### src/rtl/ravenoc_pkg.sv
// Shared RaveNoC definitions: flit types, head field positions and error codes.
package ravenoc_pkg;

    typedef enum logic [1:0] {
        HEAD = 2'b00,
        BODY = 2'b01,
        TAIL = 2'b10,
        RSVD = 2'b11
    } flit_type_t;

    localparam int HEAD_SRC_LSB = 24;
    localparam int HEAD_LEN_LSB = 16;

    typedef enum logic [1:0] {
        ERR_NONE  = 2'b00,
        ERR_TYPE  = 2'b01,
        ERR_LEN   = 2'b10,
        ERR_ABORT = 2'b11
    } err_code_t;

endpackage

### src/rtl/ravenoc_rx_depacketizer.sv
// Ejection-FIFO depacketizer: turns head/body/tail flits back into a valid/ready
// payload stream with source ID and last marker, flagging sequencing/length errors.
//
// state   | meaning
// --------+---------------------------------------------------------------
// IDLE    | waiting for a head flit; anything else is popped and flagged
// PAYLOAD | delivering body/tail payload of the current packet
// DRAIN   | packet overran its length; discard flits until tail or head
module ravenoc_rx_depacketizer
    import ravenoc_pkg::*;
#(
    parameter int WIDTH = 34,
    parameter int LEN_W = 8,
    parameter int SRC_W = 8,
    parameter int CNT_W = 16
) (
    input  logic             clk,
    input  logic             arst,
    input  logic [WIDTH-1:0] fifo_data_i,
    input  logic             fifo_empty_i,
    output logic             fifo_read_o,
    output logic             m_valid_o,
    input  logic             m_ready_i,
    output logic [31:0]      m_data_o,
    output logic             m_last_o,
    output logic [SRC_W-1:0] m_src_o,
    output logic             err_o,
    output logic [1:0]       err_code_o,
    output logic [CNT_W-1:0] pkt_count_o
);

    typedef enum logic [1:0] {
        S_IDLE    = 2'b00,
        S_PAYLOAD = 2'b01,
        S_DRAIN   = 2'b10
    } state_t;

    localparam logic [LEN_W-1:0] LEN_ONE = 1;
    localparam logic [CNT_W-1:0] PKT_ONE = 1;

    state_t             state_q, state_d;
    logic [SRC_W-1:0]   src_q, src_d;
    logic [LEN_W-1:0]   len_q, len_d;
    logic [LEN_W-1:0]   cnt_q, cnt_d;

    logic               valid_q;
    logic [31:0]        data_q;
    logic               last_q;
    logic [SRC_W-1:0]   osrc_q;
    logic               err_q;
    logic [1:0]         code_q;
    logic [CNT_W-1:0]   pkt_cnt_q;

    flit_type_t         ftype;
    logic [SRC_W-1:0]   head_src;
    logic [LEN_W-1:0]   head_len;
    logic               at_end;
    logic               slot_free;
    logic               rd;
    logic               load;
    logic               last_d;
    logic               err_d;
    err_code_t          code_d;

    assign ftype     = flit_type_t'(fifo_data_i[WIDTH-1:WIDTH-2]);
    assign head_src  = fifo_data_i[HEAD_SRC_LSB +: SRC_W];
    assign head_len  = fifo_data_i[HEAD_LEN_LSB +: LEN_W];
    assign at_end    = (cnt_q == len_q - LEN_ONE);
    assign slot_free = !valid_q || m_ready_i;

    always_comb begin
        state_d = state_q;
        src_d   = src_q;
        len_d   = len_q;
        cnt_d   = cnt_q;
        rd      = 1'b0;
        load    = 1'b0;
        last_d  = 1'b0;
        err_d   = 1'b0;
        code_d  = ERR_NONE;
        case (state_q)
            S_IDLE: begin
                if (!fifo_empty_i) begin
                    rd = 1'b1;
                    if (ftype == HEAD) begin
                        if (head_len != '0) begin
                            src_d   = head_src;
                            len_d   = head_len;
                            cnt_d   = '0;
                            state_d = S_PAYLOAD;
                        end else begin
                            err_d  = 1'b1;
                            code_d = ERR_LEN;
                        end
                    end else begin
                        err_d  = 1'b1;
                        code_d = ERR_TYPE;
                    end
                end
            end
            S_PAYLOAD: begin
                if (!fifo_empty_i) begin
                    // A head is left in the FIFO so IDLE can start the new packet from it.
                    if (ftype == HEAD) begin
                        err_d   = 1'b1;
                        code_d  = ERR_ABORT;
                        state_d = S_IDLE;
                    end else if (slot_free) begin
                        rd = 1'b1;
                        if (ftype == RSVD) begin
                            err_d  = 1'b1;
                            code_d = ERR_TYPE;
                        end else begin
                            load   = 1'b1;
                            last_d = (ftype == TAIL) || at_end;
                            cnt_d  = cnt_q + LEN_ONE;
                            if (ftype == TAIL) begin
                                state_d = S_IDLE;
                                if (!at_end) begin
                                    err_d  = 1'b1;
                                    code_d = ERR_LEN;
                                end
                            end else if (at_end) begin
                                err_d   = 1'b1;
                                code_d  = ERR_LEN;
                                state_d = S_DRAIN;
                            end
                        end
                    end
                end
            end
            S_DRAIN: begin
                if (!fifo_empty_i) begin
                    if (ftype == HEAD) begin
                        state_d = S_IDLE;
                    end else begin
                        rd = 1'b1;
                        if (ftype == TAIL) state_d = S_IDLE;
                    end
                end
            end
            default: state_d = S_IDLE;
        endcase
    end

    always_ff @(posedge clk or negedge arst) begin
        if (!arst) begin
            state_q   <= S_IDLE;
            src_q     <= '0;
            len_q     <= '0;
            cnt_q     <= '0;
            valid_q   <= 1'b0;
            data_q    <= '0;
            last_q    <= 1'b0;
            osrc_q    <= '0;
            err_q     <= 1'b0;
            code_q    <= '0;
            pkt_cnt_q <= '0;
        end else begin
            state_q <= state_d;
            src_q   <= src_d;
            len_q   <= len_d;
            cnt_q   <= cnt_d;
            if (load) begin
                valid_q <= 1'b1;
                data_q  <= fifo_data_i[31:0];
                last_q  <= last_d;
                osrc_q  <= src_q;
            end else if (m_ready_i) begin
                valid_q <= 1'b0;
            end
            err_q  <= err_d;
            code_q <= code_d;
            if (valid_q && m_ready_i && last_q) pkt_cnt_q <= pkt_cnt_q + PKT_ONE;
        end
    end

    // The pop strobe is combinational, so it must be gated to stay quiet in reset.
    assign fifo_read_o = rd & arst;
    assign m_valid_o   = valid_q;
    assign m_data_o    = data_q;
    assign m_last_o    = last_q;
    assign m_src_o     = osrc_q;
    assign err_o       = err_q;
    assign err_code_o  = code_q;
    assign pkt_count_o = pkt_cnt_q;

endmodule

### config.mk
export PLATFORM = asap7
export DESIGN_NAME = ravenoc_rx_depacketizer
export DESIGN_NICKNAME = d
export VERILOG_FILES = /design/src/rtl/ravenoc_pkg.sv /design/src/rtl/ravenoc_rx_depacketizer.sv
export SDC_FILE = /design/constraint.sdc
export NUM_CORES = 1
export LEC_CHECK = 0
export ABC_AREA = 1
export BUFFER_PORTS_ARGS = -buffer_cell BUFx4_ASAP7_75t_R
export CAP_MARGIN = 10
export CELL_PAD_IN_SITES_DETAIL_PLACEMENT = 0
export CELL_PAD_IN_SITES_GLOBAL_PLACEMENT = 1
export CORE_ASPECT_RATIO = 1.5
export CORE_MARGIN = 1.2
export CORE_UTILIZATION = 50
export CORNER = WC
export CTS_BUF_LIST = BUFx4_ASAP7_75t_R BUFx8_ASAP7_75t_R
export CTS_CLUSTER_SIZE = 40
export DETAILED_ROUTE_END_ITERATION = 6
export GPL_TIMING_DRIVEN = 0
export PLACE_DENSITY = 0.95
export SETUP_SLACK_MARGIN = 10.0
export SLEW_MARGIN = 10
export SYNTH_ARGS = -nofsm -noshare
export SYNTH_HDL_FRONTEND = slang
export SYNTH_SLANG_ARGS = --single-unit
### constraint.sdc
# times in ps, capacitances in fF
create_clock -name clk -period 710 [get_ports clk]
set_input_delay 142 -clock clk [delete_from_list [all_inputs] [get_ports clk]]
set_output_delay 142 -clock clk [all_outputs]
set_load 0.5 [all_outputs]
==> results of run 1 <==
==> flip-flops by register name, indices dropped and copies added, names as in the netlist <==
name         flops
err_o            1
cnt_q            8
pkt_count_o     16
len_q            8
m_last_o         1
m_data_o        32
src_q            8
m_valid_o        1
state_q          2
err_code_o       2
m_src_o          8
==> worst reg2reg max path: stages, from the launching register on <==
cell         delay (ps)
DFFASRHQNx1         129
INVx2                45
NOR2x2               37
AND2x2               45
INVx1                14
AND2x2               31
AND2x4               37
NAND2x2              25
BUFx4f               49
NAND2x1              26
OA21x2               35
==> metal layers <==
layer,GRT usage,share of wire
M2,0.178,0.34
M3,0.187,0.52
M4,0.0223,0.091
M5,0.0311,0.050
M6,0,0
M7,0,0
==> power by group <==
group	total (mW)	internal (mW)	leakage (nW)	switching [mW]
Clock	0.0654	0.0227	25.8	0.0426
Combinational	0.262	0.136	677	0.126
Sequential	0.189	0.166	203	0.0233
Total	0.517	0.325	905	0.192
==> how the worst min path moves through the flow <==
| stage | start | end | slack, ps | depth (start not counted) |
|---|---|---|---|---|
| after CTS | arst | pkt_count_o[6] | 58 | 1 |
| after global placement | pkt_count_o[11] | pkt_count_o[11] | 84 | 1 |
| after floorplan | pkt_count_o[11] | pkt_count_o[11] | 82 | 1 |
| after global routing | arst | pkt_count_o[6] | 55 | 1 |
| final | arst | pkt_count_o[6] | 59 | 1 |
| after detailed placement | pkt_count_o[11] | pkt_count_o[11] | 85 | 1 |
==> through the flow <==
step	setup WS, ps	power (mW)	area [µm²]	instances
6_report	154	0.517	88.3	793
5_1_grt	138	0.538	88.3	793
4_1_cts	152	0.520	88.3	793
3_5_place_dp	170	0.456	86.3	777
3_3_place_gp	163	0.450	85.6	775
2_1_floorplan	247	0.372	72.5	572
==> cells in the final DEF (no fill, tap or decap), drive strengths merged, types with 5 or more instances in the layout <==
cell	instances
NAND2	45
TIEHI	87
AND3	51
NOR3	5
AND2	14
AOI21	18
OA21	17
XOR2	16
BUF	130
OAI21	16
DFFASRHQN	87
INV	97
NAND3	8
AO21	55
NOR2	30
==> cell usage after synthesis <==
master	n
AND3x2	1
NOR2x1	26
NAND2x2	6
OA211x2	1
BUFx6f	3
AOI21x1	18
NAND3x2	1
OR4x1	2
OA21x2	17
AND2x2	12
OR3x1	1
AND2x4	2
AO21x1	55
AO32x1	1
INVx3	1
BUFx12f	1
TIEHIx1	1
INVx2	8
XOR2x2	15
BUFx3	2
XNOR2x2	2
OAI21x1	16
INVx4	1
OR2x2	1
AND4x1	3
NAND3x1	7
NOR2x2	4
INVx1	82
BUFx4f	2
AND3x1	50
BUFx2	12
DFFASRHQNx1	87
XOR2x1	1
NOR3x1	5
NAND2x1	39
==> cell type report <==
class	instances	area, µm²	area share
Buffer	20	1.98	0.0225
Clock buffer	9	0.919	0.0104
Clock inverter	7	1.09	0.0124
Inverter	92	4.21	0.0477
Multi-Input combinational cell	286	29.5	0.334
Sequential cell	87	33.0	0.374
Tap cell	104	3.03	0.0344
Tie cell	87	3.81	0.0431
Timing Repair Buffer	101	10.7	0.122
==> cell families (layout without fill, tap and decap cells) <==
kind of cell              Yosys count  count (layout)  share of synthesized area
buffers and inverters             112             229                     0.0902
AOI/OAI and AO/OA                 108             108                      0.156
xor gates and xnor gates           18              18                     0.0422
DFF                                87              87                      0.480
other                               1              87                   0.000636
and+or+nand+nor                   160             160                      0.231
==> summary.md, run 1 <==
| Metric | Value |
|---|---|
| FF-to-FF End | `src_q[3]` |
| Largest net degree at the start of global routing | `37` |
| Yosys top cell by area | `DFFASRHQNx1` |
| Vias per std cell | `6.05` |
| Gr ovfl total | `0` |
| Status | `finished, final reports clean` |
| PD cells | `5860 nW/µm²` |
| FP Rows | `52` |
| Leakage | `905 nW` |
| Worst-path clk slew | `43 ps` |
| Buf+Inv Stages, Crit Path | `2` |
| TNS Setup | `0 ps` |
| Crit share post-route | `0.784` |
| Fill count | `729` |
| Max-slew headroom | `0.632` |
| Crit path depth | `7` |
| Clock latency at the later pin of the worst-skew pair | `95 ps` |
| Hold WS | `59.1 ps` |
| Starting density of the core | `0.515` |
| Min cycle time layout | `556 ps` |
| R2r startpoint | `state_q[1]` |
| Die height | `16.8 µm` |
| Crit path from | `m_valid_o` |
| Via count | `4,800` |
| Synth top area cells | `DFFASRHQNx1, AO21x1, AND3x1` |
| Cells after synthesis | `486` |
| Total wire length | `1.41 mm` |
| Chip Width | `12.0 µm` |
| Wire length on M2 | `476 µm` |
| Clock Skews | `7.05 ps` |
| CTS Hold Bufs | `0` |
| Final nets | `722` |
| CP max-delay cell | `DFFASRHQNx1` |
| Synth cell types | `35` |
| Critical path data arrival time | `414 ps` |
| Synth Warn # | `1` |
| Average wire per standard cell | `1.78 µm` |
| R2R cell count | `10` |
| Hold Fails Final Rpt | `0` |
| Clock sinks | `87` |
| HPWL after DPL | `1.13 mm` |
| Tot GR Track Use | `0.0862` |
| CTS root buf | `BUFx4` |
| Register area share after synthesis | `0.480` |
| Core region area | `133 µm²` |
| IO Pins | `100` |
| Vias in the first global route | `4,661` |
| Hold WC Path Type | `primary input to async pin` |
| TritonCTS Buffers | `9` |
| Worst-Margin Slew | `118 ps` |
| Final RePlAce weighted congestion | `0.560` |
| Top-area cell type share of the netlist area | `0.480` |
| Post-CTS Resized | `0` |
| Slack of the worst reg-to-reg path | `213 ps` |
| Pins Over Slew Limit | `0` |
| Worst path top cell family by delay | `flip-flops` |
| CP required | `568 ps` |
| Crit Path Class | `register to primary output` |
| Port Buf Inserts | `99` |
| Endpoint class of the critical path | `primary output` |
| Worst vdd ir | `2.11 mV` |
| RSZ-0062 raised after global routing | `false` |
| Final core occ | `0.662` |
| DR WL M4 | `128 µm` |
| H-tree levels | `3` |
| Routed Antenna Nets | `0` |
| Synthesized area | `68.7 µm²` |
| Worst setup SP type | `register` |
| Worst path cell trace | `NOR2x1 -> INVx1 -> NAND2x1 -> AOI21x1 -> AO21x1 -> AND3x1 -> BUFx4` |
| Maxcap violations | `0` |
| Synth Register Bits | `87` |
| Clock Tree Buf Depth | `2` |
| Remaining DRCs | `0` |
| Setup violation total in the final timing report | `0` |
| DR pass1 iterations | `4` |
| Initial drt markers | `66` |
| Post-CTS setup buffers | `0` |
| FMAX | `1800 MHz` |
| Post-Syn Area per Cell | `0.141 µm²` |
| CP max FO | `3` |
| Slowest Stage Delay on Critical Path | `109 ps` |
| Total die area | `201 µm²` |
| DR WL M3 | `737 µm` |
| First-pass GRT wire length | `2.27 mm` |
| N_diodes | `0` |
| Area grow syn2layout | `28.4%` |
| Worst setup path end | `fifo_read_o` |
| CTS tree | `done` |
| Share of cells above drive strength 1 | `0.303` |
Note: power is estimated with default switching activity, not from simulation.
==> run 2: changes to the inputs <==
--- a/config.mk
+++ b/config.mk
@@ -12,13 +12,13 @@
 export CELL_PAD_IN_SITES_GLOBAL_PLACEMENT = 1
 export CORE_ASPECT_RATIO = 1.5
 export CORE_MARGIN = 1.2
-export CORE_UTILIZATION = 50
+export CORE_UTILIZATION = 46
 export CORNER = WC
 export CTS_BUF_LIST = BUFx4_ASAP7_75t_R BUFx8_ASAP7_75t_R
 export CTS_CLUSTER_SIZE = 40
 export DETAILED_ROUTE_END_ITERATION = 6
 export GPL_TIMING_DRIVEN = 0
-export PLACE_DENSITY = 0.95
+export PLACE_DENSITY = 0.9
 export SETUP_SLACK_MARGIN = 10.0
 export SLEW_MARGIN = 10
 export SYNTH_ARGS = -nofsm -noshare
==> constraint.sdc (replaced) <==
# times in ps, capacitances in fF
create_clock -name clk -period 530 [get_ports clk]
set_input_delay 106 -clock clk [delete_from_list [all_inputs] [get_ports clk]]
set_output_delay 106 -clock clk [all_outputs]
set_load 0.5 [all_outputs]
==> run 2 against run 1 <==
Net effect: first-iteration DRC count up 21%; combinational power up 35%; routed wire length up 1.5%; global-route usage down 0.23 points; clock power up 40%; critical path depth unchanged; critical path type unchanged; largest cell class unchanged.
==> summary.md, run 2 (synthesis results as in run 1) <==
| Metric | Value |
|---|---|
| Port Buf Inserts | `99 (unchanged)` |
| FP Rows | `54 (+3.8%)` |
| DR pass1 iterations | `3 (-1)` |
| Average wire per standard cell | `1.79 µm (+0.47%)` |
| R2r startpoint | `state_q[1]` |
| Grt M2 use | `0.177 (-0.000968)` |
| Chip Width | `12.4 µm (+3.4%)` |
| P_int | `0.439 mW (+35%)` |
| H-tree levels | `3 (unchanged)` |
| IO Pins | `100 (unchanged)` |
| Max-slew headroom | `0.644 (+0.0121)` |
| Switching power | `0.257 mW (+34%)` |
| Slack of the worst reg-to-reg path | `37 ps (-176 ps)` |
| TritonCTS Buffers | `9 (unchanged)` |
| GR M4 Demand/Resource | `0.0236 (+0.00132)` |
| Endpoint class of the critical path | `primary output` |
| Clock Tree Buf Depth | `2 (unchanged)` |
| Commonest cells after routing, fill and taps aside | `BUFx4, DFFASRHQNx1, TIEHIx1, INVx1, AO21x1` |
| Final nets | `726 (+0.55%)` |
| Share of cells above drive strength 1 | `0.307 (+0.00402)` |
| Design Area, Final | `88.8 µm² (+0.56%)` |
| R2R cell count | `10 (unchanged)` |
| CP max FO | `2 (-1)` |
| Max FFs per register | `32 (unchanged)` |
| Die height | `17.4 µm (+3.7%)` |
| Clock group share of total power | `0.131 (+0.005)` |
| Post-CTS Resized | `0 (unchanged)` |
| Worst setup SP type | `register` |
| Crit path from | `m_valid_o` |
| Sw Ratio | `0.369 (-0.00181)` |
| FMAX | `1980 MHz` |
| Core region area | `145 µm² (+8.6%)` |
| Min cycle time layout | `506 ps` |
| Crit share post-route | `0.955` |
| Final RePlAce weighted congestion | `0.546 (-2.4%)` |
| HPWL after DPL | `1.13 mm (+0.19%)` |
| Setup violation total in the final timing report | `0 (unchanged)` |
| Routed Antenna Nets | `0 (unchanged)` |
| Total wire length | `1.43 mm (+1.5%)` |
| Vias in the first global route | `4,809 (+3.2%)` |
| Worst vdd ir | `2.82 mV (+34%)` |
| Tot GR Track Use | `0.0840 (-0.00228)` |
| CTS root buf | `BUFx4` |
| PD cells | `7850 nW/µm² (+34%)` |
| Total die area | `215 µm² (+7.2%)` |
| Gate power share | `0.506 (-0.002)` |
| M3 usage | `0.179 (-0.00822)` |
| Via count | `4,816 (+0.33%)` |
| Worst-path clk slew | `42 ps (about the same)` |
| Starting density of the core | `0.474 (-0.0406)` |
| Crit Path Class | `register to primary output` |
| Most common cell after layout, fill and taps aside | `BUFx4` |
| N_diodes | `0 (unchanged)` |
| Leakage | `912 nW (+0.76%)` |
| Grt peak-use layer | `M3` |
| Pins Over Slew Limit | `0 (unchanged)` |
| Area grow syn2layout | `29.2%` |
| CP required | `424 ps (-144 ps)` |
| Hold Fails Final Rpt | `0 (unchanged)` |
| Worst-Margin Slew | `114 ps (-3.89 ps)` |
| Fill count | `792 (+8.6%)` |
| Sequential power share | `0.363 (-0.003)` |
| TNS Setup | `0 ps (unchanged)` |
| CTS tree | `done` |
| Clock latency at the later pin of the worst-skew pair | `97 ps (+2 ps)` |
| CTS Hold Bufs | `0 (unchanged)` |
| Initial drt markers | `80 (+21%)` |
| Clock Skews | `8.13 ps (+1.07 ps)` |
| Cell Area, Placed | `86.4 µm² (+0.14%)` |
| Largest net degree at the start of global routing | `35 (-5.4%)` |
| Status | `finished, final reports clean` |
| Hold WC Path Type | `primary input to async pin` |
| Clock sinks | `87 (unchanged)` |
| FF-to-FF End | `src_q[4]` |
| Gr ovfl total | `0 (unchanged)` |
| Critical path data arrival time | `400 ps (-14 ps)` |
| Maxcap violations | `0 (unchanged)` |
| First-pass GRT wire length | `2.33 mm (+3.0%)` |
| Remaining DRCs | `0 (unchanged)` |
| Vias per std cell | `6.01 (-0.67%)` |
| RSZ-0062 raised after global routing | `false` |
==> run 2: cell types whose count changed in the layout (fill, tap and decap cells not counted) <==
cell / change
INVx6: -1
BUFx4: +1
INVx2: -2
INVx5: +1
BUFx2: +4
CKINVDCx6p67: +1
INVx4: +1
CKINVDCx5p33: -1
==> run 2: worst max-delay path: stages (launching register included) <==
cell,delay (ps)
DFFASRHQNx1,104
NOR2x1,27
INVx1,23
NAND2x1,30
AOI21x1,21
AO21x1,36
AND3x1,23
BUFx4,39
==> run 2: cell type report <==
type / instances / area, µm² / area share
sequential: 87 / 33.0 / 0.371
timing repair buffer: 105 / 11.0 / 0.124
clock inverter: 6 / 1.08 / 0.0122
tie: 87 / 3.81 / 0.0429
clock buffer: 10 / 1.02 / 0.0115
tap: 108 / 3.15 / 0.0355
buffer: 20 / 1.98 / 0.0223
inverter: 92 / 4.21 / 0.0475
multi-input combinational: 286 / 29.5 / 0.332
==> run 2: metal layers <==
layer	wire [µm]	up-vias
M7	0	-
M3	748	272
M1	-	1848
M4	129	65
M6	0	0
M5	68	0
M2	487	2631
==> run 2: metrics by stage <==
stage	setup slack [ps]	power, mW	hold WS (ps)	instances	util
6_report	23.9	0.697	19.3	801	0.613
5_1_grt	9.61	0.727	14.9	801	0.613
4_1_cts	16.7	0.701	18.0	799	0.612
3_5_place_dp	25.2	0.610	85.5	781	0.596
3_3_place_gp	27.4	0.604	84.5	779	0.592
2_1_floorplan	80.7	0.498	77.8	572	-
==> run 2: power groups by stage <==
stage	logic, mW	registers, mW	clock network [mW]
floorplan	0.243	0.255	0
global route	0.373	0.256	0.0977
detailed placement	0.351	0.259	0
CTS	0.354	0.254	0.0927
global placement	0.346	0.257	0
finish	0.353	0.253	0.0915
==> run 2: how the worst max path moves through the flow <==
stage	end	slack [ps]	depth (start not counted)
after floorplan	len_q[5]	81	10
after detailed placement	src_q[4]	25	10
final	fifo_read_o	24	7
after global routing	fifo_read_o	10	7
after CTS	fifo_read_o	17	5
after global placement	src_q[4]	27	10
==> run 2: timing repair <==
action	in CTS	in global routing
setup buffers	2	2
pin swaps	1	1
setup endpoints to repair	1	1
==> run 3: changes to the inputs <==
--- a/config.mk
+++ b/config.mk
@@ -19,6 +19,7 @@
 export DETAILED_ROUTE_END_ITERATION = 6
 export GPL_TIMING_DRIVEN = 0
 export PLACE_DENSITY = 0.9
+export RECOVER_POWER = 50
 export SETUP_SLACK_MARGIN = 10.0
 export SLEW_MARGIN = 10
 export SYNTH_ARGS = -nofsm -noshare
==> constraint.sdc (replaced) <==
# times in ps, capacitances in fF
create_clock -name clk -period 500 [get_ports clk]
set_input_delay 100 -clock clk [delete_from_list [all_inputs] [get_ports clk]]
set_output_delay 100 -clock clk [all_outputs]
set_load 0.5 [all_outputs]
==> run 3 against run 2 <==
Net effect: clock skew fell by 0.71 ps; register-to-register slack got worse by 17 ps; sequential cell count did not move; non-clock buffer count rose by 4; combinational power rose by 6.5%; largest power group unchanged.
==> summary.md, run 3 (synthesis results as in run 1) <==
| Metric | Value |
|---|---|
| Status | `finished, final reports clean` |
| R2r startpoint | `state_q[0]` |
| IO Pins | `100 (unchanged)` |
| FP Rows | `54 (unchanged)` |
| Largest net degree at the start of global routing | `35 (unchanged)` |
| Core region area | `145 µm² (unchanged)` |
| Most common cell after layout, fill and taps aside | `BUFx4` |
| Vias per std cell | `5.97 (-0.66%)` |
| Critical path data arrival time | `387 ps (-13 ps)` |
| Die height | `17.4 µm (unchanged)` |
| Clock Skews | `7.42 ps (-0.709 ps)` |
| Worst-Margin Slew | `114 ps (+0.0666 ps)` |
| FMAX | `2050 MHz` |
| Remaining DRCs | `0 (unchanged)` |
| Commonest cells after routing, fill and taps aside | `BUFx4, DFFASRHQNx1, TIEHIx1, INVx1, AO21x1` |
| CTS Hold Bufs | `0 (unchanged)` |
| Worst-path clk slew | `42 ps (about the same)` |
| FF-to-FF End | `src_q[7]` |
| Min cycle time layout | `487 ps` |
| Overall Power | `0.740 mW (+6.2%)` |
| Vias in the first global route | `4,834 (+0.52%)` |
| Final RePlAce weighted congestion | `0.546 (unchanged)` |
| Cell Area, Placed | `86.4 µm² (unchanged)` |
| Endpoint class of the critical path | `primary output` |
| Initial drt markers | `46 (-43%)` |
| Max-slew headroom | `0.644 (about the same)` |
| Share of cells above drive strength 1 | `0.311 (+0.00397)` |
| Setup violation total in the final timing report | `0 (unchanged)` |
| Starting density of the core | `0.474 (unchanged)` |
| Design Area, Final | `89.1 µm² (+0.34%)` |
| DR pass1 iterations | `4 (+1)` |
| Crit Path Class | `register to primary output` |
| CP required | `400 ps (-24 ps)` |
| Crit share post-route | `0.973` |
| Hold WC Path Type | `primary input to async pin` |
| Clock sinks | `87 (unchanged)` |
| TritonCTS Buffers | `9 (unchanged)` |
| Final core occ | `0.615 (+0.00211)` |
| R2R cell count | `9 (-1)` |
| Slack of the worst reg-to-reg path | `20 ps (-17 ps)` |
| Chip Width | `12.4 µm (unchanged)` |
| CTS tree | `done` |
| Clock Tree Buf Depth | `2 (unchanged)` |
| CP max FO | `2 (unchanged)` |
| DP Worst Slack | `1.24 ps (-24.0 ps)` |
| P_int | `0.467 mW (+6.3%)` |
| Total wire length | `1.44 mm (+0.56%)` |
| Area grow syn2layout | `29.6%` |
| Sequential power share | `0.362 (about the same)` |
| Worst setup SP type | `register` |
| Switching power | `0.273 mW (+6.2%)` |
| Via count | `4,808 (-0.17%)` |
| Tot GR Track Use | `0.0842 (+0.000260)` |
| Total die area | `215 µm² (unchanged)` |
| Final worst slack | `13.4 ps (-10.6 ps)` |
| Gr ovfl total | `0 (unchanged)` |
| Final nets | `730 (+0.55%)` |
| TNS Setup | `0 ps (unchanged)` |
| RSZ-0062 raised after global routing | `true` |
| Pins Over Slew Limit | `0 (unchanged)` |
| H-tree levels | `3 (unchanged)` |
| Routed Antenna Nets | `0 (unchanged)` |
| Hold Fails Final Rpt | `0 (unchanged)` |
| Port Buf Inserts | `99 (unchanged)` |
| Gate power share | `0.508 (+0.002)` |
| First-pass GRT wire length | `2.34 mm (+0.26%)` |
| Clock group share of total power | `0.130 (about the same)` |
| Clock latency at the later pin of the worst-skew pair | `97 ps (about the same)` |
| CTS root buf | `BUFx4` |
| HPWL after DPL | `1.13 mm (unchanged)` |
| Average wire per standard cell | `1.79 µm (about the same)` |
| Leakage | `918 nW (+0.60%)` |
| N_diodes | `0 (unchanged)` |
| PD cells | `8310 nW/µm² (+5.9%)` |
| Worst vdd ir | `3.00 mV (+6.1%)` |
| Maxcap violations | `0 (unchanged)` |
| Sw Ratio | `0.368 (about the same)` |
| Max FFs per register | `32 (unchanged)` |
[run 3: area by class of cell]
type	instances	area, µm²
inverters	92	4.20
tie cells	87	3.81
multi-input cells	286	29.5
repair buffers	109	11.3
clock buffers	10	1.02
flip-flops and latches	87	33.0
plain buffers	20	1.98
clock inverters	6	1.08
fillers	789	55.8
well taps	108	3.15
[run 3: worst max-delay path by stage]
stage	depth (start not counted)	startpoint	slack [ps]	end
2_1_floorplan	10	state_q[1]	51	len_q[5]
3_3_place_gp	10	fifo_data_i[32]	3	src_q[4]
3_5_place_dp	10	fifo_data_i[32]	1	src_q[4]
4_1_cts	7	m_valid_o	9	fifo_read_o
5_1_grt	7	m_valid_o	-2	fifo_read_o
6_report	7	m_valid_o	13	fifo_read_o
[run 3: per-layer routing]
| layer | vias to the layer above | wire length, µm | track usage |
|---|---|---|---|
| M6 | 0 | 0 | 0 |
| M5 | 0 | 65 | 0.0287 |
| M3 | 259 | 756 | 0.180 |
| M2 | 2627 | 487 | 0.176 |
| M4 | 66 | 133 | 0.0251 |
| M7 | - | 0 | 0 |
| M1 | 1856 | - | - |
[run 3: power groups by stage]
stage	sequential (mW)	combinational (mW)	clock, mW
floorplan	0.270	0.258	0
global placement	0.273	0.367	0
detailed placement	0.274	0.372	0
CTS	0.268	0.379	0.0983
global route	0.271	0.398	0.104
finish	0.268	0.376	0.0966
[run 3: worst max-delay path: stages (launching register included)]
cell         delay [ps]
DFFASRHQNx1         104
NOR2x1               29
INVx1                22
NAND2x1              25
AOI21x1              21
AO21x1               37
AND3x1               26
BUFx4f               28
[run 3: through the flow]
stage | hold slack (ps) | cells
4_1_cts | 12.0 | 805
3_5_place_dp | 85.5 | 781
6_report | 13.1 | 805
2_1_floorplan | 71.8 | 572
5_1_grt | 8.87 | 805
3_3_place_gp | 84.5 | 779
[run 3: what timing repair did]
action / 4_1_cts / 5_1_grt
setup endpoints to repair: 11 / 3
pin swaps: 2 / 3
setup buffers: 8 / 0
resized for setup: 1 / 1
